The PDK used here is ASAP7 with modified .lib files: the timing, capacitance and power values were changed, while the .lef, .gds and wire RC files are unchanged. All results below are for the modified .lib, and differ from what the original PDK gives.

## src/rtl/alarm_trigger_if.sv

```systemverilog
// Alarm trigger bus: armed/setting/buttons, BCD time pairs in,
// ring/snooze status out.
interface alarm_trigger_if;
    logic       enable;
    logic       setting;
    logic       tick_1hz;
    logic       dismiss;
    logic       snooze;
    logic [3:0] cur_min10;
    logic [3:0] cur_min01;
    logic [3:0] cur_sec10;
    logic [3:0] cur_sec01;
    logic [3:0] alarm_min10;
    logic [3:0] alarm_min01;
    logic [3:0] alarm_sec10;
    logic [3:0] alarm_sec01;
    logic       ringing;
    logic       buzzer;
    logic       snoozing;
    logic [1:0] snooze_count;
    logic [7:0] remain_sec;

    modport master (
        output enable, setting, tick_1hz, dismiss, snooze,
        output cur_min10, cur_min01, cur_sec10, cur_sec01,
        output alarm_min10, alarm_min01, alarm_sec10, alarm_sec01,
        input  ringing, buzzer, snoozing, snooze_count, remain_sec
    );

    modport slave (
        input  enable, setting, tick_1hz, dismiss, snooze,
        input  cur_min10, cur_min01, cur_sec10, cur_sec01,
        input  alarm_min10, alarm_min01, alarm_sec10, alarm_sec01,
        output ringing, buzzer, snoozing, snooze_count, remain_sec
    );
endinterface

```

## src/rtl/alarm_trigger.sv

```systemverilog
// Alarm trigger FSM: ring on rising time match, timeout, dismiss.
// Snooze support is built only when ALARM_SNOOZE_EN is defined.
module alarm_trigger #(
    parameter int RING_SEC   = 30,
    parameter int SNOOZE_SEC = 60,
    parameter int MAX_SNOOZE = 3,
    parameter int BEEP_HALF  = 4
) (
    input  logic          MCLK,
    input  logic          RESET,
    alarm_trigger_if.slave bus
);

    localparam int BW = (BEEP_HALF > 1) ? $clog2(BEEP_HALF) : 1;
    localparam logic [BW-1:0] BEEP_LAST = BW'(BEEP_HALF - 1);

    typedef enum logic [1:0] {
        IDLE,
        ARMED,
        RINGING,
        SNOOZE
    } state_t;

    state_t        state;
    logic          match;
    logic          match_prev;
    logic          trig;
    logic [BW-1:0] beep_cnt;
    logic          ring_q;
    logic          buzz_q;
    logic          snz_q;
    logic [1:0]    cnt_q;
    logic [7:0]    remain_q;

    assign match = ({bus.cur_min10, bus.cur_min01,
                     bus.cur_sec10, bus.cur_sec01} ==
                    {bus.alarm_min10, bus.alarm_min01,
                     bus.alarm_sec10, bus.alarm_sec01});
    assign trig  = match & ~match_prev;

    always_ff @(posedge MCLK or negedge RESET) begin
        if (!RESET) begin
            state      <= IDLE;
            match_prev <= 1'b0;
            beep_cnt   <= '0;
            ring_q     <= 1'b0;
            buzz_q     <= 1'b0;
            snz_q      <= 1'b0;
            cnt_q      <= 2'd0;
            remain_q   <= 8'd0;
        end else begin
            match_prev <= match;
            if (!bus.enable) begin
                state    <= IDLE;
                beep_cnt <= '0;
                ring_q   <= 1'b0;
                buzz_q   <= 1'b0;
                snz_q    <= 1'b0;
                cnt_q    <= 2'd0;
                remain_q <= 8'd0;
            end else begin
                unique case (state)
                    IDLE: state <= ARMED;
                    ARMED: begin
                        if (trig && !bus.setting) begin
                            state    <= RINGING;
                            ring_q   <= 1'b1;
                            buzz_q   <= 1'b1;
                            beep_cnt <= '0;
                            remain_q <= RING_SEC[7:0];
                        end
                    end
                    RINGING: begin
                        if (beep_cnt == BEEP_LAST) begin
                            beep_cnt <= '0;
                            buzz_q   <= ~buzz_q;
                        end else begin
                            beep_cnt <= beep_cnt + 1'b1;
                        end
                        // Buttons outrank ticks; setting outranks buttons.
                        if (bus.setting || bus.dismiss) begin
                            state    <= ARMED;
                            beep_cnt <= '0;
                            ring_q   <= 1'b0;
                            buzz_q   <= 1'b0;
                            cnt_q    <= 2'd0;
                            remain_q <= 8'd0;
`ifdef ALARM_SNOOZE_EN
                        end else if (bus.snooze) begin
                            beep_cnt <= '0;
                            ring_q   <= 1'b0;
                            buzz_q   <= 1'b0;
                            if (cnt_q < MAX_SNOOZE[1:0]) begin
                                state    <= SNOOZE;
                                snz_q    <= 1'b1;
                                cnt_q    <= cnt_q + 2'd1;
                                remain_q <= SNOOZE_SEC[7:0];
                            end else begin
                                state    <= ARMED;
                                cnt_q    <= 2'd0;
                                remain_q <= 8'd0;
                            end
`endif
                        end else if (bus.tick_1hz) begin
                            if (remain_q == 8'd1) begin
                                state    <= ARMED;
                                beep_cnt <= '0;
                                ring_q   <= 1'b0;
                                buzz_q   <= 1'b0;
                                cnt_q    <= 2'd0;
                                remain_q <= 8'd0;
                            end else begin
                                remain_q <= remain_q - 8'd1;
                            end
                        end
                    end
                    SNOOZE: begin
                        if (bus.setting || bus.dismiss) begin
                            state    <= ARMED;
                            snz_q    <= 1'b0;
                            cnt_q    <= 2'd0;
                            remain_q <= 8'd0;
                        end else if (bus.tick_1hz) begin
                            if (remain_q == 8'd1) begin
                                state    <= RINGING;
                                snz_q    <= 1'b0;
                                ring_q   <= 1'b1;
                                buzz_q   <= 1'b1;
                                beep_cnt <= '0;
                                remain_q <= RING_SEC[7:0];
                            end else begin
                                remain_q <= remain_q - 8'd1;
                            end
                        end
                    end
                endcase
            end
        end
    end

`ifndef ALARM_SNOOZE_EN
    logic unused_snz;
    assign unused_snz = ^{bus.snooze, SNOOZE_SEC[7:0], MAX_SNOOZE[1:0]};
`endif

    assign bus.ringing      = ring_q;
    assign bus.buzzer       = buzz_q;
    assign bus.snoozing     = snz_q;
    assign bus.snooze_count = cnt_q;
    assign bus.remain_sec   = remain_q;

endmodule
```

## src/flat_wrapper.sv

```systemverilog
// flat-port wrapper written by rule: the top's interface ports become plain ports
module alarm_trigger_flat 
#(
    parameter int RING_SEC   = 30,
    parameter int SNOOZE_SEC = 60,
    parameter int MAX_SNOOZE = 3,
    parameter int BEEP_HALF  = 4
)
  (MCLK, RESET, bus_enable, bus_setting, bus_tick_1hz, bus_dismiss, bus_snooze, bus_cur_min10, bus_cur_min01, bus_cur_sec10, bus_cur_sec01, bus_alarm_min10, bus_alarm_min01, bus_alarm_sec10, bus_alarm_sec01, bus_ringing, bus_buzzer, bus_snoozing, bus_snooze_count, bus_remain_sec);
  alarm_trigger_if bus_i ();
  input  logic MCLK;
  input  logic RESET;
  input wire logic [$bits(bus_i.enable)-1:0] bus_enable;
  input wire logic [$bits(bus_i.setting)-1:0] bus_setting;
  input wire logic [$bits(bus_i.tick_1hz)-1:0] bus_tick_1hz;
  input wire logic [$bits(bus_i.dismiss)-1:0] bus_dismiss;
  input wire logic [$bits(bus_i.snooze)-1:0] bus_snooze;
  input wire logic [$bits(bus_i.cur_min10)-1:0] bus_cur_min10;
  input wire logic [$bits(bus_i.cur_min01)-1:0] bus_cur_min01;
  input wire logic [$bits(bus_i.cur_sec10)-1:0] bus_cur_sec10;
  input wire logic [$bits(bus_i.cur_sec01)-1:0] bus_cur_sec01;
  input wire logic [$bits(bus_i.alarm_min10)-1:0] bus_alarm_min10;
  input wire logic [$bits(bus_i.alarm_min01)-1:0] bus_alarm_min01;
  input wire logic [$bits(bus_i.alarm_sec10)-1:0] bus_alarm_sec10;
  input wire logic [$bits(bus_i.alarm_sec01)-1:0] bus_alarm_sec01;
  output wire logic [$bits(bus_i.ringing)-1:0] bus_ringing;
  output wire logic [$bits(bus_i.buzzer)-1:0] bus_buzzer;
  output wire logic [$bits(bus_i.snoozing)-1:0] bus_snoozing;
  output wire logic [$bits(bus_i.snooze_count)-1:0] bus_snooze_count;
  output wire logic [$bits(bus_i.remain_sec)-1:0] bus_remain_sec;
  assign bus_i.enable = bus_enable;
  assign bus_i.setting = bus_setting;
  assign bus_i.tick_1hz = bus_tick_1hz;
  assign bus_i.dismiss = bus_dismiss;
  assign bus_i.snooze = bus_snooze;
  assign bus_i.cur_min10 = bus_cur_min10;
  assign bus_i.cur_min01 = bus_cur_min01;
  assign bus_i.cur_sec10 = bus_cur_sec10;
  assign bus_i.cur_sec01 = bus_cur_sec01;
  assign bus_i.alarm_min10 = bus_alarm_min10;
  assign bus_i.alarm_min01 = bus_alarm_min01;
  assign bus_i.alarm_sec10 = bus_alarm_sec10;
  assign bus_i.alarm_sec01 = bus_alarm_sec01;
  assign bus_ringing = bus_i.ringing;
  assign bus_buzzer = bus_i.buzzer;
  assign bus_snoozing = bus_i.snoozing;
  assign bus_snooze_count = bus_i.snooze_count;
  assign bus_remain_sec = bus_i.remain_sec;
  alarm_trigger #(.RING_SEC(RING_SEC), .SNOOZE_SEC(SNOOZE_SEC), .MAX_SNOOZE(MAX_SNOOZE), .BEEP_HALF(BEEP_HALF)) u_core (.MCLK(MCLK), .RESET(RESET), .bus(bus_i));
endmodule
```

## config.mk

```make
export PLATFORM = asap7
export DESIGN_NAME = alarm_trigger_flat
export DESIGN_NICKNAME = d
export VERILOG_FILES = /design/src/rtl/alarm_trigger_if.sv /design/src/rtl/alarm_trigger.sv /design/src/flat_wrapper.sv
export SDC_FILE = /design/constraint.sdc
export NUM_CORES = 1
export LEC_CHECK = 0
export BC_NLDM_LIB_FILES = /design/modified/asap7sc7p5t_AO_RVT_FF_nldm_211120.lib /design/modified/asap7sc7p5t_INVBUF_RVT_FF_nldm_220122.lib /design/modified/asap7sc7p5t_OA_RVT_FF_nldm_211120.lib /design/modified/asap7sc7p5t_SIMPLE_RVT_FF_nldm_211120.lib /design/modified/asap7sc7p5t_SEQ_RVT_FF_nldm_220123.lib
export BUFFER_PORTS_ARGS = -buffer_cell BUFx4_ASAP7_75t_R
export CAP_MARGIN = 20
export CORE_MARGIN = 1.5
export CORE_UTILIZATION = 54
export CORNER = BC
export CTS_CLUSTER_DIAMETER = 20
export CTS_CLUSTER_SIZE = 30
export DETAILED_ROUTE_END_ITERATION = 16
export PLACE_DENSITY = 0.85
export SETUP_SLACK_MARGIN = 5.0
export SLEW_MARGIN = 20
export SYNTH_ARGS = -nofsm -noshare
export SYNTH_HDL_FRONTEND = slang
export SYNTH_SLANG_ARGS = --single-unit
```

## constraint.sdc

```tcl
# times in ps, capacitances in fF
create_clock -name MCLK -period 360 [get_ports MCLK]
set_input_delay 108 -clock MCLK [delete_from_list [all_inputs] [get_ports MCLK]]
set_output_delay 108 -clock MCLK [all_outputs]
set_load 1 [all_outputs]
```

## asap7_excerpts/config.mk

```make
# Some lines of asap7/config.mk
# A value set with ?= is a default, which the design's own settings replace.
export DONT_USE_CELLS          = *x1p*_ASAP7* *xp*_ASAP7*
export DONT_USE_CELLS          += SDF* ICG*
export IO_PLACER_H             ?= M4
export IO_PLACER_V             ?= M5
export PLACE_DENSITY ?= 0.60
export MIN_ROUTING_LAYER       ?= M2
export MIN_CLK_ROUTING_LAYER   ?= M4
export MAX_ROUTING_LAYER       ?= M7
```

## asap7_excerpts/tech.lef

```lef
# Some lines of asap7/lef/asap7_tech_1x_201209.lef
LAYER M1
  TYPE ROUTING ;
  DIRECTION VERTICAL ;
  PITCH 0.036 ;
  WIDTH 0.018 ;
END M1
LAYER M2
  TYPE ROUTING ;
  DIRECTION HORIZONTAL ;
  WIDTH 0.018 ;
  PITCH 0.045 0.036 ;
END M2
LAYER M3
  TYPE ROUTING ;
  DIRECTION VERTICAL ;
  PITCH 0.036 ;
  WIDTH 0.018 ;
END M3
LAYER M4
  TYPE ROUTING ;
  DIRECTION HORIZONTAL ;
  PITCH 0.048 ;
  WIDTH 0.024 ;
END M4
LAYER M5
  TYPE ROUTING ;
  DIRECTION VERTICAL ;
  PITCH 0.048 ;
  WIDTH 0.024 ;
END M5
LAYER M6
  TYPE ROUTING ;
  DIRECTION HORIZONTAL ;
  PITCH 0.064 ;
  WIDTH 0.032 ;
END M6
LAYER M7
  TYPE ROUTING ;
  DIRECTION VERTICAL ;
  PITCH 0.064 ;
  WIDTH 0.032 ;
  TYPE ROUTING ;
  DIRECTION VERTICAL ;
END M7
# Some lines of asap7/lef/asap7sc7p5t_28_R_1x_220121a.lef
SITE asap7sc7p5t
  CLASS CORE ;
  SIZE 0.054 BY 0.270 ;
END asap7sc7p5t
```

## asap7_excerpts/setRC.tcl

```tcl
# Some lines of asap7/setRC.tcl
# kohm/um and fF/um, for estimates until the routed wires are extracted.
set_layer_rc -layer M2 -resistance 4.62311E-02 -capacitance 1.84542E-01
set_layer_rc -layer M3 -resistance 3.63251E-02 -capacitance 1.53955E-01
set_layer_rc -layer M4 -resistance 2.03083E-02 -capacitance 1.89434E-01
set_layer_rc -layer M5 -resistance 1.93005E-02 -capacitance 1.71593E-01
set_layer_rc -layer M6 -resistance 1.18619E-02 -capacitance 1.76146E-01
set_layer_rc -layer M7 -resistance 1.25311E-02 -capacitance 1.47030E-01
set_wire_rc -signal -resistance 3.23151E-02 -capacitance 1.73323E-01
set_wire_rc -clock -resistance 5.13971E-02 -capacitance 1.44549E-01
```

## asap7_excerpts/modified/cells.lib

```liberty
/* modified .lib: these are not the original PDK's values */
/* An excerpt, not the whole library; the values are the modified ones that the flow read. Cells:
   for some kinds of gate, the type with the most total area after synthesis of run 1. It also
   covers part of the worst setup path after synthesis of run 1. Delay tables are given for some
   arcs of that path, cut to the rows and columns near its slews and loads. Where several tables fit
   an arc's edges, the slowest sets its delay; tables that set no delay on this path are left out.
   Further tables are examples, with their first few index points only. Units and nominal
   conditions, the same in each file, are given once. Everything else is left out. */
/* /design/modified/asap7sc7p5t_AO_RVT_FF_nldm_211120.lib (modified) */
library (asap7sc7p5t_AO_RVT_FF_nldm_211120) {
  delay_model : table_lookup;
  capacitive_load_unit (1,ff);
  leakage_power_unit : "1pW";
  time_unit : "1ps";
  voltage_unit : "1V";
  nom_voltage : 0.77;
  lu_table_template (delay_template_7x7_x1) {
    variable_1 : input_net_transition;
    variable_2 : total_output_net_capacitance;
  }
  power_lut_template (power_template_7x7_x1) {
    variable_1 : input_transition_time;
    variable_2 : total_output_net_capacitance;
  }
  cell (AO32x1_ASAP7_75t_R) {
    area : 0.11664;
    leakage_power () {
      value : 55.1135;
    }
    pin (Y) {
      direction : output;
      function : "(A1 * A2 * A3) + (B1 * B2)";
      max_capacitance : 46.08;
      timing () {
        related_pin : "A1";
        timing_sense : positive_unate;
        timing_type : combinational;
        when : "(A2 * A3 * !B1 * !B2)";
        cell_rise (delay_template_7x7_x1) {
          index_1 ("10, 20, 40");
          index_2 ("0.72, 1.44");
          values ( \
            "17.1023, 19.538", \
            "19.7211, 22.1457", \
            "23.3625, 25.8176" \
          );
        }
      }
      internal_power () {
        related_pin : "B2";
        when : "(!A1 * !A2 * !A3 * B1)";
        rise_power (power_template_7x7_x1) {
          index_1 ("5, 10");
          index_2 ("0.72, 1.44, 2.88");
          values ( \
            "0.115813, 0.120026, 0.124807", \
            "0.112517, 0.116436, 0.121181" \
          );
        }
      }
    }
    pin (A1) {
      direction : input;
      capacitance : 0.644882;
    }
    pin (A2) {
      direction : input;
      capacitance : 0.544895;
    }
    pin (A3) {
      direction : input;
      capacitance : 0.60024;
    }
    pin (B1) {
      direction : input;
      capacitance : 0.563654;
    }
    pin (B2) {
      direction : input;
      capacitance : 0.513983;
    }
  }
}
/* /design/modified/asap7sc7p5t_INVBUF_RVT_FF_nldm_220122.lib (modified) */
library (asap7sc7p5t_INVBUF_RVT_FF_nldm_211120) {
  lu_table_template (delay_template_7x7_x1) {
    variable_1 : input_net_transition;
    variable_2 : total_output_net_capacitance;
  }
  cell (BUFx2_ASAP7_75t_R) {
    area : 0.0729;
    leakage_power () {
      value : 52.1872;
    }
    pin (Y) {
      direction : output;
      function : "A";
      max_capacitance : 92.16;
    }
    pin (A) {
      direction : input;
      capacitance : 0.68668;
    }
  }
  cell (BUFx6f_ASAP7_75t_R) {
    area : 0.1458;
    pin (Y) {
      direction : output;
      function : "A";
      max_capacitance : 184.32;
      timing () {
        related_pin : "A";
        timing_sense : positive_unate;
        timing_type : combinational;
        cell_fall (delay_template_7x7_x1) {
          index_1 ("10, 20");
          index_2 ("2.88, 5.76, 11.52");
          values ( \
            "11.3603, 12.7365, 15.0832", \
            "13.9745, 15.372, 17.6758" \
          );
        }
      }
    }
    pin (A) {
      direction : input;
      capacitance : 1.58646;
    }
  }
  cell (INVx1_ASAP7_75t_R) {
    area : 0.04374;
    leakage_power () {
      value : 38.4871;
    }
    pin (Y) {
      direction : output;
      function : "!A";
      max_capacitance : 46.08;
      timing () {
        related_pin : "A";
        timing_sense : negative_unate;
        timing_type : combinational;
        cell_rise (delay_template_7x7_x1) {
          index_1 ("5, 10, 20");
          index_2 ("0.72, 1.44");
          values ( \
            "5.14806, 7.10554", \
            "6.61307, 8.77241", \
            "8.68634, 11.5546" \
          );
        }
      }
    }
    pin (A) {
      direction : input;
      capacitance : 0.60167;
    }
  }
}
/* /design/modified/asap7sc7p5t_OA_RVT_FF_nldm_211120.lib (modified) */
library (asap7sc7p5t_OA_RVT_FF_nldm_211120) {
  lu_table_template (delay_template_7x7_x1) {
    variable_1 : input_net_transition;
    variable_2 : total_output_net_capacitance;
  }
  cell (OAI21x1_ASAP7_75t_R) {
    area : 0.11664;
    leakage_power () {
      value : 67.7652;
    }
    pin (Y) {
      direction : output;
      function : "(!A1 * !A2) + (!B)";
      max_capacitance : 46.08;
      timing () {
        related_pin : "A1";
        timing_sense : negative_unate;
        timing_type : combinational;
        cell_rise (delay_template_7x7_x1) {
          index_1 ("5, 10, 20");
          index_2 ("0.72, 1.44");
          values ( \
            "6.48048, 8.10903", \
            "7.76009, 9.36309", \
            "9.89561, 11.8783" \
          );
        }
      }
    }
    pin (A1) {
      direction : input;
      capacitance : 1.14007;
    }
    pin (A2) {
      direction : input;
      capacitance : 0.992606;
    }
    pin (B) {
      direction : input;
      capacitance : 1.26858;
    }
  }
}
/* /design/modified/asap7sc7p5t_SIMPLE_RVT_FF_nldm_211120.lib (modified) */
library (asap7sc7p5t_SIMPLE_RVT_FF_nldm_250407) {
  lu_table_template (delay_template_7x7) {
    variable_1 : input_net_transition;
    variable_2 : total_output_net_capacitance;
  }
  power_lut_template (power_template_7x7) {
    variable_1 : input_transition_time;
    variable_2 : total_output_net_capacitance;
  }
  cell (AND3x1_ASAP7_75t_R) {
    area : 0.08748;
    cell_leakage_power : 51.5858;
    leakage_power () {
      value : 51.5858;
    }
    pin (Y) {
      direction : output;
      function : "(A * B * C)";
      max_capacitance : 46.08;
      timing () {
        related_pin : "A";
        timing_sense : positive_unate;
        timing_type : combinational;
        cell_rise (delay_template_7x7) {
          index_1 ("5, 10, 20");
          index_2 ("0.72, 1.44, 2.88");
          values ( \
            "9.62064, 11.1842, 13.8542", \
            "10.3876, 11.9425, 14.6083", \
            "11.908, 13.471, 16.1452" \
          );
        }
      }
    }
    pin (A) {
      direction : input;
      capacitance : 0.56839;
    }
    pin (B) {
      direction : input;
      capacitance : 0.532829;
    }
    pin (C) {
      direction : input;
      capacitance : 0.561513;
    }
  }
  cell (NAND2x1_ASAP7_75t_R) {
    area : 0.08748;
    cell_leakage_power : 43.8137;
    leakage_power () {
      value : 43.8137;
    }
    pin (Y) {
      direction : output;
      function : "(!A) + (!B)";
      max_capacitance : 46.08;
      timing () {
        related_pin : "B";
        timing_sense : negative_unate;
        timing_type : combinational;
        cell_rise (delay_template_7x7) {
          index_1 ("5, 10");
          index_2 ("2.88, 5.76");
          values ( \
            "8.22572, 13.3749", \
            "9.30643, 14.4918" \
          );
        }
      }
    }
    pin (A) {
      direction : input;
      capacitance : 1.10056;
    }
    pin (B) {
      direction : input;
      capacitance : 1.10216;
    }
  }
  cell (NOR2x1_ASAP7_75t_R) {
    area : 0.08748;
    cell_leakage_power : 31.6523;
    leakage_power () {
      value : 31.6523;
    }
    pin (Y) {
      direction : output;
      function : "(!A * !B)";
      max_capacitance : 46.08;
      timing () {
        related_pin : "A";
        timing_sense : negative_unate;
        timing_type : combinational;
        cell_rise (delay_template_7x7) {
          index_1 ("5, 10, 20");
          index_2 ("0.72, 1.44, 2.88");
          values ( \
            "7.07036, 9.03887, 12.889", \
            "8.34035, 10.3717, 14.2411", \
            "9.97651, 12.3984, 16.6979" \
          );
        }
      }
    }
    pin (A) {
      direction : input;
      capacitance : 1.40538;
    }
    pin (B) {
      direction : input;
      capacitance : 1.42441;
    }
  }
  cell (OR4x1_ASAP7_75t_R) {
    area : 0.10206;
    pin (Y) {
      direction : output;
      function : "(A) + (B) + (C) + (D)";
      max_capacitance : 46.08;
      timing () {
        related_pin : "B";
        timing_sense : positive_unate;
        timing_type : combinational;
        cell_fall (delay_template_7x7) {
          index_1 ("5, 10, 20");
          index_2 ("0.72, 1.44");
          values ( \
            "15.6668, 17.5696", \
            "16.2926, 18.1905", \
            "17.7053, 19.5984" \
          );
        }
      }
    }
    pin (A) {
      direction : input;
      capacitance : 0.56496;
    }
    pin (B) {
      direction : input;
      capacitance : 0.527735;
    }
    pin (C) {
      direction : input;
      capacitance : 0.526607;
    }
    pin (D) {
      direction : input;
      capacitance : 0.542181;
    }
  }
  cell (OR5x1_ASAP7_75t_R) {
    area : 0.11664;
    cell_leakage_power : 41.1412;
    leakage_power () {
      value : 41.1412;
    }
    pin (Y) {
      direction : output;
      function : "(A) + (B) + (C) + (D) + (E)";
      max_capacitance : 46.08;
      timing () {
        related_pin : "A";
        timing_sense : positive_unate;
        timing_type : combinational;
        cell_fall (delay_template_7x7) {
          index_1 ("5, 10");
          index_2 ("1.44, 2.88, 5.76");
          values ( \
            "18.4799, 21.8835, 27.4942", \
            "19.1413, 22.5408, 28.1541" \
          );
        }
      }
      timing () {
        related_pin : "C";
        timing_sense : positive_unate;
        timing_type : combinational;
        cell_fall (delay_template_7x7) {
          index_1 ("10, 20");
          index_2 ("1.44, 2.88");
          values ( \
            "22.3461, 25.7462", \
            "23.5287, 26.9273" \
          );
        }
      }
    }
    pin (A) {
      direction : input;
      capacitance : 0.487912;
    }
    pin (B) {
      direction : input;
      capacitance : 0.449331;
    }
    pin (C) {
      direction : input;
      capacitance : 0.447608;
    }
    pin (D) {
      direction : input;
      capacitance : 0.447957;
    }
    pin (E) {
      direction : input;
      capacitance : 0.483018;
    }
  }
  cell (TIEHIx1_ASAP7_75t_R) {
    area : 0.04374;
    cell_leakage_power : 1.03782;
    leakage_power () {
      value : 1.03782;
    }
    pin (H) {
      direction : output;
      function : "1";
    }
  }
  cell (XOR2x2_ASAP7_75t_R) {
    area : 0.16038;
    cell_leakage_power : 171.915;
    leakage_power () {
      value : 171.915;
    }
    pin (Y) {
      direction : output;
      function : "(A * !B) + (!A * B)";
      max_capacitance : 92.16;
      timing () {
        related_pin : "B";
        timing_sense : negative_unate;
        timing_type : combinational;
        when : "A";
        cell_fall (delay_template_7x7) {
          index_1 ("5, 10");
          index_2 ("1.44, 2.88, 5.76");
          values ( \
            "14.4833, 16.0991, 18.8957", \
            "15.1768, 16.7936, 19.59" \
          );
        }
      }
      internal_power () {
        related_pin : "B";
        rise_power (power_template_7x7) {
          index_1 ("5, 10, 20");
          index_2 ("1.44, 2.88");
          values ( \
            "1.07641, 1.08766", \
            "1.06622, 1.07974", \
            "1.06045, 1.07313" \
          );
        }
      }
    }
    pin (A) {
      direction : input;
      capacitance : 1.05558;
    }
    pin (B) {
      direction : input;
      capacitance : 1.14664;
    }
  }
}
/* /design/modified/asap7sc7p5t_SEQ_RVT_FF_nldm_220123.lib (modified) */
library (asap7sc7p5t_SEQ_RVT_FF_nldm_220123) {
  lu_table_template (delay_template_7x7) {
    variable_1 : input_net_transition;
    variable_2 : total_output_net_capacitance;
  }
  power_lut_template (passive_power_template_7x1) {
    variable_1 : input_transition_time;
  }
  cell (DFFASRHQNx1_ASAP7_75t_R) {
    area : 0.37908;
    leakage_power () {
      value : 215.458;
    }
    pin (QN) {
      direction : output;
      function : "IQN";
      max_capacitance : 46.08;
      timing () {
        related_pin : "CLK";
        timing_sense : non_unate;
        timing_type : rising_edge;
        cell_rise (delay_template_7x7) {
          index_1 ("5, 10");
          index_2 ("0.72, 1.44, 2.88");
          values ( \
            "36.9439, 40.4758, 46.3054", \
            "38.459, 42.001, 47.8334" \
          );
        }
      }
    }
    pin (CLK) {
      direction : input;
      capacitance : 0.508184;
      internal_power () {
        when : "(!D * !RESETN * !SETN * !QN)";
        rise_power (passive_power_template_7x1) {
          index_1 ("5, 10, 20");
          values ( \
            "0.257565, 0.253838, 0.250228" \
          );
        }
      }
    }
    pin (D) {
      direction : input;
      capacitance : 0.629663;
    }
    pin (RESETN) {
      direction : input;
      capacitance : 0.810938;
    }
    pin (SETN) {
      direction : input;
      capacitance : 1.1761;
    }
    ff (IQN,IQNN) {
      clear : "!SETN";
      clocked_on : "CLK";
      next_state : "!D";
      preset : "!RESETN";
    }
  }
}
```

(results with the modified .lib)
# After elaboration in Yosys (flattened, before gate mapping)
# Index checks and enable logic that the tools add are counted.
[word_totals]
register_bits = 18
input_bits = 39
wordCells = 92
[op_classes]
add_sub_neg = 2
eq_ne = 20
muxes = 49
bitwise_logic = 3
reduce_logical = 10
[ops]
columns = ["op", "count"]
rows = [
  ["$mux W8", 8],
  ["$mux W2", 20],
  ["$pmux W8 S3", 1],
  ["$eq A16 B16 Y1", 1],
  ["$mux W1", 15],
  ["$reduce_and A5 Y1", 2],
  ["$ne A3 B1 Y1 const B", 3],
  ["$ne A3 B2 Y1 const B", 3],
  ["$eq A8 B1 Y1 const B", 1],
  ["$ne A4 B2 Y1 const B", 2],
  ["$ne A4 B3 Y1 const B", 2],
  ["$pmux W2 S4", 1],
  ["$reduce_and A4 Y1", 2],
  ["$sub A8 B1 Y8 const B", 1],
  ["$reduce_and A7 Y1", 1],
  ["$eq A2 B2 Y1 const B", 3],
  ["$ne A3 B3 Y1 const B", 2],
  ["$pmux W1 S3", 2],
  ["$pmux W2 S3", 1],
  ["$ne A4 B1 Y1 const B", 1],
  ["$pmux W2 S2", 1],
  ["$reduce_and A3 Y1", 1],
  ["$add A2 B1 Y2 const B", 1],
  ["$eq A2 B1 Y1 const B", 1],
  ["7 further kinds", 8],
]

# Longest topological paths before layout
# Gate-level depths: netlist of run 1.
[logic_depth]
word_depth = 7
depth_mapped = 8
mapped_depth_nobuf = 6

# Worst setup path after synthesis of run 1
# No wires, ideal clock.
[synth_path]
path_type = "in2reg"
from = "input port bus_alarm_sec10[3]"
to = "register u_core.remain_q[6] (netlist: u_core.bus.remain_sec[6])"
t_arrival_ps = 226.4
t_required_ps = 345.1
setup_slack_ps = 118.7
stages = 7
path_buffers = 1
path_cell_list = "XOR2x2 > OR4x1 > OR5x1 > OR5x1 > BUFx6f > NAND2x1 > AO32x1"
[synth_via]
elab_chain_cells = 5
[synth_lines]
columns = ["element", "line", "source"]
rows = [
  ["start: declaration", "flat_wrapper.sv:24", "input wire logic [$bits(bus_i.alarm_sec10)-1:0] bus_alarm_sec10;"],
  ["$eq A16 B16 Y1", "alarm_trigger.sv:36", "bus.cur_sec10, bus.cur_sec01} =="],
  ["$and A1 B1 Y1", "alarm_trigger.sv:39", "assign trig = match & ~match_prev;"],
  ["$logic_and A1 B1 Y1", "alarm_trigger.sv:65", "if (trig && !bus.setting) begin"],
  ["$ne A3 B2 Y1 (no source line)", "n/a", ""],
  ["$reduce_and A4 Y1 (no source line)", "n/a", ""],
  ["end signal: assignment", "alarm_trigger.sv:70", "remain_q <= RING_SEC[7:0];"],
  ["end signal: assignment", "alarm_trigger.sv:113", "remain_q <= remain_q - 8'd1;"],
  ["end signal: assignment", "alarm_trigger.sv:130", "remain_q <= RING_SEC[7:0];"],
  ["end: declaration", "alarm_trigger.sv:33", "logic [7:0] remain_q;"],
]
# Every way passes these cells.
# A chain may end at the register's enable or synchronous reset.

# Worst setup path after layout of run 1
[layout_path]
from = "input port bus_cur_min01[0]"
to = "register u_core.remain_q[6] (netlist: u_core.bus.remain_sec[6])"
[layout_via]
elab_chain_cells = 5
[layout_lines]
columns = ["element", "line", "source"]
rows = [
  ["start: declaration", "flat_wrapper.sv:19", "input wire logic [$bits(bus_i.cur_min01)-1:0] bus_cur_min01;"],
  ["$eq A16 B16 Y1", "alarm_trigger.sv:36", ""],
  ["$and A1 B1 Y1", "alarm_trigger.sv:39", ""],
  ["$logic_and A1 B1 Y1", "alarm_trigger.sv:65", ""],
  ["$ne A3 B2 Y1 (no source line)", "n/a", ""],
  ["$reduce_and A4 Y1 (no source line)", "n/a", ""],
]
# Every way passes these cells.

# Cells and area after synthesis of run 1, for the excerpt's cell types
[synth_cells_by_type]
columns = ["cell", "count", "area_um2"]
rows = [
  ["DFFASRHQNx1", 15, 5.686],
  ["XOR2x2", 14, 2.245],
  ["AO32x1", 11, 1.283],
  ["INVx1", 19, 0.831],
  ["AND3x1", 9, 0.787],
  ["NOR2x1", 7, 0.612],
  ["OR5x1", 5, 0.583],
  ["BUFx2", 6, 0.437],
  ["NAND2x1", 5, 0.437],
  ["OAI21x1", 3, 0.350],
  ["OR4x1", 2, 0.204],
  ["BUFx6f", 1, 0.146],
  ["TIEHIx1", 1, 0.044],
  ["types not in the excerpt (15)", 40, 4.082],
  ["total", 138, 17.729],
]

# Slew, load and delay along the worst setup path after synthesis of run 1
# No wires, ideal clock.
[synth_launch]
path_type = "in2reg"
port_arrival_ps = 108.0
[synth_path_arcs]
columns = ["cell", "arc", "edges", "in_slew_ps", "output_load_fF", "cell_delay_ps", "out_arrival_ps"]
rows = [
  ["XOR2x2", "B -> Y", "rise -> fall", 0.0, 0.53, 12.8, 120.8],
  ["OR4x1", "B -> Y", "fall -> fall", 4.7, 0.49, 15.0, 135.8],
  ["OR5x1", "A -> Y", "fall -> fall", 5.7, 2.84, 21.9, 157.7],
  ["OR5x1", "C -> Y", "fall -> fall", 14.8, 1.58, 23.3, 180.9],
  ["BUFx6f", "A -> Y", "fall -> fall", 10.6, 5.34, 12.7, 193.6],
  ["NAND2x1", "B -> Y", "fall -> rise", 6.8, 5.09, 12.6, 206.2],
  ["AO32x1", "A1 -> Y", "rise -> rise", 24.3, 0.63, 20.2, 226.4],
]
[synth_path_end]
t_arrival_ps = 226.4
t_required_ps = 345.1
setup_slack_ps = 118.7

(results with the modified .lib)
==> results.md, run 1 <==
* Final hold viol count at 0
* R2r startpoint: u_core.state[1]
* Most Used Layer, Global Route: M2
* Sequential Power Share at 28.1%
* Net count, final at 237
* Critical-path cell list: BUFx4 > XOR2x1 > OR4x1 > OR5x1 > OR5x1 > NAND2x1 > AO32x1
* DR vias/cell at 6.09
* Clock share of power at 29.0%
* Drt total wl at 394 um
* RSZ-0062 raised after global routing: false
* FF-to-FF End: u_core.bus.remain_sec[6]
* Status: finished clean
* FF/Latch Area at 5.69 um2
* Setup Viol. Count Final at 0
* Area share of the largest cell type after synthesis at 32.1%
* FILL cells at 161
* Post-CTS sizing at 0
* Die area at 76.2 um2
* IO buf count at 47
* Routability cong. at 0.507
* Sequential-to-total area share from yosys stat at 32.1%
* Synth Instances at 138
* Ranking of synthesized cells by area: DFFASRHQNx1 32%, XOR2x2 13%, AO32x1 7.2%
* Crit share post-route at 65.7%
* Vias in the first global route at 1424
* Sink Count at 15
* Yosys warning total at 1
* CTS hold repair buffers at 0
* Post-synthesis simple-gate area fraction at 21.5%
* Switching share of power at 33.7%
* Netlist cell types at 28
* Final ANT Viol Nets at 0
* Max Clock Freq at 4.23 GHz
* Hold path start: u_core.bus.ringing
* Crit-path slowest cell: OR5x1
* Commonest non-fill, non-tap cell in the layout: BUFx4
* Core Area at 30.6 um2
* Initial Util at 57.9%
* Max-Cap Viols at 0
* DR WL/cell at 1.66 um
* Critical path startpoint category: primary input
* CP arrival at 251 ps
* Die Ht at 8.73 um
* Layout cell share with drive strength beyond 1 at 41.1%
* Min Tclk post-route at 236 ps
* Reg clk slew, reported paths at 17 ps
* I/O Pins at 52
* Path type of the worst min-delay path: reg2reg
* Drt first pass iters at 3
* Post-synthesis xor/xnor area fraction at 14.6%
* Clock Latency Late Sink at 27 ps
* Reg2Reg Depth at 6
* Slowest cell delay on critical path at 33 ps
* Footprint of the multi-input gates at 10.4 um2
* Sum of negative setup slack at 0 ps
* Buf+Inv Stages, Crit Path at 1
* Total GRT Usage at 6.41%
* Worst-Margin Slew at 59.5 ps
* Dominant cell type by area after synthesis: DFFASRHQNx1
* Critical path class: in2reg
* Worst Path Required at 374 ps
* Largest family of logic cells by synthesized area: compound AO/OA/AOI/OAI gates
* Hold path depth at 1
* Hold WS at 39.4 ps
* Total grt overflow at 0
* M3 usage at 12.0%
* Synthesized-area fraction occupied by adder cells at 0%
* Setup bufs post-CTS at 0
* Largest net degree at the start of global routing at 16
* Crit path capture type: register
* Net switching power at 0.0425 mW
* Worst R2R Setup Slack at 177 ps
* Root buf cell: BUFx2
* Clock Tree Buf Depth at 2
* Worst vdd ir at 2.79 mV
* M2 usage at 12.2%
* ANT cells at 0
* Cell family with most CP delay: simple AND/OR/NAND/NOR gates
* Max transition margin at 81.4%
* P&R area growth vs syn at 35.1%
* Setup Skew at 1.76 ps
* Synth Register Bits at 15
* DPL Wire Length at 342 um
* Leak at 10.8 nW
* Most frequent cells in the layout: 47 x BUFx4, 20 x INVx1, 15 x DFFASRHQNx1, 15 x TIEHIx1, 14 x XOR2x2
* CP max FO at 8
* M4 Usage GRT at 4.76%
* Synthesized area per cell at 0.128 um2
* Critical Path Most Common Cell: OR5x1
* First-pass GRT wire length at 640 um
* Drt drc at 0
* Pwr Density at 5270 nW/um2
* CTS buffer count at 3
* Initial DRC Count at 36
* Die X at 8.73 um
* Final Power at 0.126 mW
* Complex-gate fraction of the synthesized area at 22.6%
* Pint at 0.0837 mW
* H-tree levels at 1
* Comb pwr share at 42.9%
* Min-Delay Endpoint: u_core.bus.ringing
* CTS tree: built
* Row count at 20
* Final Max Tran Viols at 0
* Post-Syn Area at 17.7 um2
* Via Count at 1444
==> logic make-up after synthesis <==
kind of cell,count (synthesis)
buffers and inverters,27
AO/OA/AOI/OAI,37
XOR/XNOR,16
other,2
flip-flops,15
AND/OR/NAND/NOR,41
==> area by class of cell <==
cell class / instances / area share, %
flip-flops and latches: 15 / 23.7
clock inverters: 1 / 0.183
tie cells: 18 / 3.29
repair buffers: 47 / 20.0
clock buffers: 3 / 0.913
inverters: 19 / 3.47
well taps: 40 / 4.87
multi-input cells: 94 / 43.5
==> worst max-delay path by stage <==
| stage | from | endpoint | slack [ps] | depth (start not counted) |
|---|---|---|---|---|
| finish | bus_cur_min01[0] | u_core.bus.remain_sec[6] | 124 | 7 |
| global route | bus_cur_min01[0] | u_core.bus.remain_sec[6] | 121 | 7 |
| CTS | bus_cur_min01[0] | u_core.bus.remain_sec[6] | 124 | 7 |
| detailed placement | bus_cur_min01[0] | u_core.bus.remain_sec[6] | 95 | 7 |
| global placement | bus_cur_min01[0] | u_core.bus.remain_sec[6] | 96 | 7 |
| floorplan | bus_alarm_sec10[3] | u_core.bus.remain_sec[6] | 119 | 7 |
==> routing by layer <==
metal / wire length [um] / share of wire (%) / up-vias
M5: 17 / 4.3 / 0
M2: 133 / 34 / 735
M4: 70 / 18 / 19
M3: 173 / 44 / 115
M7: 0 / 0 / -
M1: - / - / 575
M6: 0 / 0 / 0
==> synth_stat cells, drive strengths merged <==
cell type  number
AND3            9
AND2            6
OR5             5
OR4             3
AOI21           5
OA21            3
INV            19
TIEHI           1
OAI21           3
OA31            1
OR2             3
AND4            1
NOR2            7
NAND2           5
AO21           13
OR3             2
BUF             8
AO32           11
OA211           1
DFFASRHQN      15
XOR2           16
TIELO           1
==> flip-flops by register name (all words and copies together), names as in the netlist <==
register               count
u_core.state               2
u_core.bus.remain_sec      8
u_core.bus.buzzer          1
u_core.beep_cnt            2
u_core.match_prev          1
u_core.bus.ringing         1
==> power groups by stage <==
stage | Clock (mW) | Combinational (mW) | Sequential (mW)
3_3_place_gp | 0 | 0.0534 | 0.0362
3_5_place_dp | 0 | 0.0541 | 0.0363
6_report | 0.0366 | 0.0541 | 0.0355
2_1_floorplan | 0 | 0.0283 | 0.0355
4_1_cts | 0.0366 | 0.0542 | 0.0355
5_1_grt | 0.0391 | 0.0561 | 0.0356
==> through the flow <==
step | util [%] | cells | area (um2) | setup WS (ps)
final | 78.2 | 237 | 24.0 | 124
after global routing | 78.2 | 237 | 24.0 | 121
after CTS | 78.2 | 237 | 24.0 | 124
after detailed placement | 77.4 | 233 | 23.7 | 94.8
after global placement | 77.4 | 233 | 23.7 | 96.3
after floorplan | - | 154 | 18.4 | 119
Note: power is estimated with default switching activity, not from simulation.
==> run 2, diff against run 1 <==
--- a/config.mk
+++ b/config.mk
@@ -9,12 +9,12 @@
 export BUFFER_PORTS_ARGS = -buffer_cell BUFx4_ASAP7_75t_R
 export CAP_MARGIN = 20
 export CORE_MARGIN = 1.5
-export CORE_UTILIZATION = 54
+export CORE_UTILIZATION = 45
 export CORNER = BC
 export CTS_CLUSTER_DIAMETER = 20
 export CTS_CLUSTER_SIZE = 30
 export DETAILED_ROUTE_END_ITERATION = 16
-export PLACE_DENSITY = 0.85
+export PLACE_DENSITY = 0.76
 export SETUP_SLACK_MARGIN = 5.0
 export SLEW_MARGIN = 20
 export SYNTH_ARGS = -nofsm -noshare
==> constraint.sdc (replaced) <==
# times in ps, capacitances in fF
create_clock -name MCLK -period 210 [get_ports MCLK]
set_input_delay 63 -clock MCLK [delete_from_list [all_inputs] [get_ports MCLK]]
set_output_delay 63 -clock MCLK [all_outputs]
set_load 1 [all_outputs]
(results with the modified .lib)
==> run 2 against run 1 <==
Effect of this change: clock power grew 67%; total power rose by 72%; global-route usage shrank 0.43 points; clock skew increased by 0.41 ps; final cell count rose by 4.6%; count of clock-buffer cells in the layout unchanged; via count rose by 3.5%; sequential cell count is the same; register-to-register slack worse by 140 ps; first-iteration DRC count fell by 22%; sequential share of layout area is 0.70 points lower; critical path type is now reg2out; critical endpoint is now bus_remain_sec[0].
==> results.md, run 2 (synthesis gave the netlist of run 1 again) <==
* Status: finished clean
* Drt drc at 0 (unchanged)
* Die Ht at 9.28 um (+6.3%)
* Max Clock Freq at 5.28 GHz
* Worst-Margin Slew at 58.3 ps (-1.20 ps)
* Die area at 86.0 um2 (+13%)
* IO buf count at 47 (unchanged)
* Critical path startpoint: u_core.bus.remain_sec[0]
* Crit path capture type: primary output
* Placed insts at 244 (+4.7%)
* Crit share post-route at 90.2%
* CP max FO at 6 (-2)
* Total GRT Usage at 5.98% (-0.43 points)
* Commonest non-fill, non-tap cell in the layout: BUFx4
* Drt total wl at 417 um (+5.8%)
* Net count, final at 244 (+3.0%)
* Path type of the worst min-delay path: in2async
* Max transition margin at 81.8% (+0.38 points)
* Worst Path Required at 147 ps (-227 ps)
* Max-Cap Viols at 0 (unchanged)
* ANT cells at 0 (unchanged)
* Row count at 22 (+10%)
* I/O Pins at 52 (unchanged)
* Sink Count at 15 (unchanged)
* Reg clk slew, reported paths at 17 ps (about the same)
* Final ANT Viol Nets at 0 (unchanged)
* RSZ-0062 raised after global routing: false
* Placement Setup Slack at -4.82 ps (-99.6 ps)
* CP arrival at 126 ps (-124 ps)
* Critical path class: reg2out
* Setup bufs post-CTS at 0 (unchanged)
* Fin worst setup slack at 20.5 ps (-103 ps)
* Footprint of the multi-input gates at 10.4 um2 (unchanged)
* Core Area at 37.2 um2 (+22%)
* CTS tree: built
* Most frequent cells in the layout: 47 x BUFx4, 20 x INVx1, 15 x DFFASRHQNx1, 15 x TIEHIx1, 14 x XOR2x2
* H-tree levels at 1 (unchanged)
* Final Max Tran Viols at 0 (unchanged)
* Pwr Density at 8800 nW/um2 (+67%)
* Post-CTS sizing at 0 (unchanged)
* Die X at 9.28 um (+6.3%)
* FILL cells at 211 (+31%)
* CTS hold repair buffers at 0 (unchanged)
* Hold WS at 32.7 ps (-6.76 ps)
* Layout cell share with drive strength beyond 1 at 43.1% (+2.0 points)
* Clock Latency Late Sink at 27 ps (about the same)
* Largest net degree at the start of global routing at 16 (unchanged)
* Final hold viol count at 0 (unchanged)
* Max FFs per register at 8 (unchanged)
* R2r startpoint: u_core.state[1]
* Min Tclk post-route at 189 ps
* Setup Viol. Count Final at 0 (unchanged)
* CTS buffer count at 3 (unchanged)
* DR WL/cell at 1.68 um (+1.1%)
* Drt first pass iters at 3 (unchanged)
* Vias in the first global route at 1475 (+3.6%)
* Total grt overflow at 0 (unchanged)
* DPL Wire Length at 367 um (+7.2%)
* Initial DRC Count at 28 (-22%)
* Routability cong. at 0.526 (+3.8%)
* First-pass GRT wire length at 674 um (+5.3%)
* Final Non-Filler Cells at 248 (+4.6%)
* DR vias/cell at 6.03 (-1.1%)
* FF/Latch Area at 5.69 um2 (unchanged)
* Setup Skew at 2.17 ps (+0.409 ps)
* Initial Util at 47.6% (-10 points)
* Via Count at 1495 (+3.5%)
* Final Power at 0.217 mW (+72%)
* Worst vdd ir at 2.79 mV (-0.33%)
* Root buf cell: BUFx2
* Leak at 11.3 nW (+4.6%)
* Critical path startpoint category: register
* P&R area growth vs syn at 39.2%
* Clock Tree Buf Depth at 2 (unchanged)
run 2: worst paths after layout:
| check | to | slack, ps | cells past startpoint |
|---|---|---|---|
| min in group MCLK | u_core.bus.ringing | 40 | 1 |
| worst max register to register | u_core.bus.remain_sec[5] | 35 | 7 |
| worst min-delay path | u_core.bus.remain_sec[6] | 33 | 1 |
| worst max-delay path | bus_remain_sec[0] | 21 | 2 |
| max in group asynchronous | u_core.state[1] | 165 | 1 |
| worst min register to register | u_core.bus.ringing | 40 | 1 |
run 2: metrics by stage:
stage	instance area [um2]	util [%]	TNS, ps
3_3_place_gp	24.4	65.6	-18.3
3_5_place_dp	24.4	65.6	-26.6
6_report	24.7	66.3	0
5_1_grt	24.7	66.3	0
4_1_cts	24.7	66.3	0
2_1_floorplan	18.4	-	0
run 2: worst max-delay path: stages (launching register included):
cell	delay, ps
DFFASRHQNx1	58
INVx1	22
BUFx4	19
run 2: cell type report:
cell class / instances / area share (%)
Tap cell: 44 / 5.20
Clock inverter: 1 / 0.177
Clock buffer: 3 / 0.886
Timing Repair Buffer: 54 / 21.9
Inverter: 19 / 3.37
Sequential cell: 15 / 23.0
Tie cell: 18 / 3.19
Multi-Input combinational cell: 94 / 42.2
run 2: power by group:
part | total [mW] | switching (mW) | internal, mW
Clock | 0.0610 | 0.0347 | 0.0263
Combinational | 0.0954 | 0.0329 | 0.0624
Sequential | 0.0608 | 0.00431 | 0.0565
run 2: routing by layer:
layer  global-route usage [%]  routed length, um  up-vias
M1                          -                  -      590
M2                       10.8                140      765
M3                       12.3                203      122
M4                       4.22                 61       18
M5                       1.90                 13        0
M6                          0                  0        0
M7                          0                  0        -
==> run 3, diff against run 2 <==
--- a/config.mk
+++ b/config.mk
@@ -5,16 +5,17 @@
 export SDC_FILE = /design/constraint.sdc
 export NUM_CORES = 1
 export LEC_CHECK = 0
+export ABC_AREA = 1
 export BC_NLDM_LIB_FILES = /design/modified/asap7sc7p5t_AO_RVT_FF_nldm_211120.lib /design/modified/asap7sc7p5t_INVBUF_RVT_FF_nldm_220122.lib /design/modified/asap7sc7p5t_OA_RVT_FF_nldm_211120.lib /design/modified/asap7sc7p5t_SIMPLE_RVT_FF_nldm_211120.lib /design/modified/asap7sc7p5t_SEQ_RVT_FF_nldm_220123.lib
 export BUFFER_PORTS_ARGS = -buffer_cell BUFx4_ASAP7_75t_R
 export CAP_MARGIN = 20
 export CORE_MARGIN = 1.5
-export CORE_UTILIZATION = 45
+export CORE_UTILIZATION = 47
 export CORNER = BC
 export CTS_CLUSTER_DIAMETER = 20
 export CTS_CLUSTER_SIZE = 30
 export DETAILED_ROUTE_END_ITERATION = 16
-export PLACE_DENSITY = 0.76
+export PLACE_DENSITY = 0.77
 export SETUP_SLACK_MARGIN = 5.0
 export SLEW_MARGIN = 20
 export SYNTH_ARGS = -nofsm -noshare
(results with the modified .lib)
==> run 3 against run 2 <==
Effect of this change: clock power grew 3%; global-route usage shrank 0.085 points; die area grew 7.1%; clock skew shrank 0.21 ps; sequential share of layout area shrank 2.3 points; fmax grew 7.8%; critical path type unchanged; highest routed layer unchanged.
==> results.md, run 3 <==
* Area share of the largest cell type after synthesis at 27.8% (-4.3 points)
* Synth Register Bits at 15 (unchanged)
* P&R area growth vs syn at 33.8%
* Sum of negative setup slack at 0 ps (unchanged)
* Row count at 23 (+4.5%)
* Slowest cell delay on critical path at 54 ps (-4 ps)
* Initial DRC Count at 14 (-50%)
* Die Ht at 9.60 um (+3.5%)
* Max Clock Freq at 5.69 GHz (+7.8%)
* Net count, final at 266 (+9.0%)
* DPL Wire Length at 371 um (+0.98%)
* Clock share of power at 16.4% (-12 points)
* RSZ-0062 raised after global routing: false
* First-pass GRT wire length at 686 um (+1.8%)
* Status: finished clean
* Crit-path slowest cell: DFFASRHQNx1
* Setup Skew at 1.95 ps (-0.213 ps)
* Routed wl M4 at 57 um (-6.6%)
* Max-Cap Viols at 0 (unchanged)
* Crit share post-route at 83.7% (-6.5 points)
* Min Tclk post-route at 176 ps (-13.7 ps)
* CTS hold repair buffers at 0 (unchanged)
* Largest family of logic cells by synthesized area: simple AND/OR/NAND/NOR gates
* Total grt overflow at 0 (unchanged)
* Worst vdd ir at 5.01 mV (+80%)
* Ranking of synthesized cells by area: DFFASRHQNx1 28%, XNOR2x1 14%, NAND2x1 12%
* Drt drc at 0 (unchanged)
* CP arrival at 113 ps (-14 ps)
* Setup Viol. Count Final at 0 (unchanged)
* Sequential-to-total area share from yosys stat at 27.8% (-4.3 points)
* Switching share of power at 40.5% (+7.3 points)
* Worst-Margin Slew at 44.5 ps (-13.8 ps)
* Total GRT Usage at 5.90% (-0.085 points)
* FILL cells at 214 (+1.4%)
* Max FFs per register at 8 (unchanged)
* Netlist cell types at 23 (-18%)
* Sink Count at 15 (unchanged)
* Root buf cell: BUFx2
* Top cells by count, synth: 28 x NAND2x1, 21 x AND2x2, 18 x INVx1
* Leak at 13.3 nW (+18%)
* Path type of the worst min-delay path: in2async
* CTS tree: built
* Synthesized area per cell at 0.127 um2 (-1.0%)
* H-tree levels at 1 (unchanged)
* Pwr Density at 14000 nW/um2 (+59%)
* Top-count cell post-synth: NAND2x1
* Asr flop ratio synth at 100% (unchanged)
* Final hold viol count at 0 (unchanged)
* Post-CTS sizing at 0 (unchanged)
* Most frequent cells in the layout: 47 x BUFx4, 28 x NAND2x1, 21 x AND2x2
* Drt total wl at 415 um (-0.48%)
* ANT cells at 0 (unchanged)
* Synth Instances at 161 (+17%)
* Sequential Power Share at 22.5% (-5.5 points)
* CTS buffer count at 3 (unchanged)
* Die X at 9.60 um (+3.5%)
* Post-synthesis simple-gate area fraction at 33.0% (+12 points)
* Critical path startpoint category: register
* Core Area at 40.6 um2 (+9.1%)
* Vias in the first global route at 1562 (+5.9%)
* Crit path capture type: primary output
* I/O Pins at 52 (unchanged)
* Commonest non-fill, non-tap cell in the layout: BUFx4
* Critical-path cell list: INVx2 > BUFx4
* Critical path class: reg2out
* Final ANT Viol Nets at 0 (unchanged)
* Die area at 92.1 um2 (+7.1%)
* Post-synthesis xor/xnor area fraction at 19.2% (+4.5 points)
* Clock Tree Buf Depth at 2 (unchanged)
* Via Count at 1498 (+0.20%)
* Dominant synthesized flop cell: DFFASRHQNx1
* Post-Syn Area at 20.5 um2 (+15%)
* Initial Util at 50.4% (+2.8 points)
* DR vias/cell at 5.51 (-8.6%)
* CP max FO at 5 (-1)
* Routed wl M3 at 200 um (-1.5%)
* Yosys warning total at 1 (unchanged)
* Setup bufs post-CTS at 0 (unchanged)
* Max transition margin at 86.1% (+4.3 points)
* Drt first pass iters at 3 (unchanged)
* Comb pwr share at 61.1% (+17 points)
* Routability cong. at 0.537 (+2.1%)
* Dominant cell type by area after synthesis: DFFASRHQNx1
* Net switching power at 0.155 mW (+120%)
* Pint at 0.229 mW (+57%)
* Worst Path Required at 147 ps (about the same)
* Reg clk slew, reported paths at 17 ps (about the same)
* Clock Latency Late Sink at 28 ps (about the same)
* DR WL/cell at 1.53 um (-9.3%)
* Final Max Tran Viols at 0 (unchanged)
* Final Power at 0.384 mW (+77%)
* IO buf count at 47 (unchanged)
* WL M2 at 130 um (-7.1%)
* Layout cell share with drive strength beyond 1 at 37.6% (-5.5 points)
* Synthesized-area fraction occupied by adder cells at 0% (unchanged)
* Largest net degree at the start of global routing at 17 (+1)
* Complex-gate fraction of the synthesized area at 13.0% (-9.6 points)
-- run 3: power by group through the flow --
| stage | Combinational (mW) | Sequential, mW | Clock (mW) |
|---|---|---|---|
| after global placement | 0.233 | 0.0877 | 0 |
| after CTS | 0.236 | 0.0864 | 0.0644 |
| final | 0.235 | 0.0864 | 0.0629 |
| after floorplan | 0.158 | 0.0890 | 0 |
| after global routing | 0.245 | 0.0870 | 0.0671 |
| after detailed placement | 0.235 | 0.0881 | 0 |
-- run 3: worst paths after layout --
path	start	end	slack [ps]	cells past startpoint
setup / recovery	u_core.bus.remain_sec[1]	bus_remain_sec[1]	34	2
hold / removal	RESET	u_core.bus.buzzer	32	1
setup reg to reg	u_core.state[1]	u_core.bus.remain_sec[5]	51	7
hold reg to reg	u_core.bus.ringing	u_core.bus.ringing	41	3
max in group asynchronous	RESET	u_core.bus.remain_sec[0]	165	1
min in group MCLK	u_core.bus.ringing	u_core.bus.ringing	41	3
-- run 3: worst max-delay path: cells and delay by family, from the launching register on --
kind                   cells  cell delay, ps
buffers and inverters      2              31
flip-flops                 1              54
-- run 3: stage by stage --
| step | setup slack, ps | util [%] | instances | area (um2) | hold WS [ps] |
|---|---|---|---|---|---|
| after floorplan | 36.7 | - | 177 | 21.2 | 41.6 |
| after global placement | 24.3 | 66.9 | 268 | 27.1 | 41.2 |
| after detailed placement | 23.3 | 66.9 | 268 | 27.1 | 41.2 |
| after CTS | 33.4 | 67.5 | 272 | 27.4 | 32.0 |
| after global routing | 29.7 | 67.5 | 272 | 27.4 | 31.2 |
| final | 34.2 | 67.5 | 272 | 27.4 | 31.7 |
-- run 3: routing by layer --
metal	share of wire (%)	global-route usage [%]	vias up
M7	0	0	-
M6	0	0	0
M5	6.5	2.68	0
M4	14	3.44	26
M3	48	12.3	93
M2	31	10.5	779
M1	-	-	600
-- run 3: kinds of logic after synthesis --
kind of cell / count (synthesis)
other: 2
AND/OR/NAND/NOR: 71
AO/OA/AOI/OAI: 25
buffers and inverters: 25
XOR/XNOR: 23
flip-flops: 15
-- run 3: area by class of cell --
type / instances / area (um2) / share of cell area, %
clock buffers: 3 / 0.219 / 0.798
clock inverters: 1 / 0.0437 / 0.160
inverters: 20 / 0.904 / 3.30
multi-input cells: 119 / 13.4 / 48.7
flip-flops and latches: 15 / 5.69 / 20.8
well taps: 46 / 1.34 / 4.90
tie cells: 18 / 0.787 / 2.87
repair buffers: 50 / 5.06 / 18.5
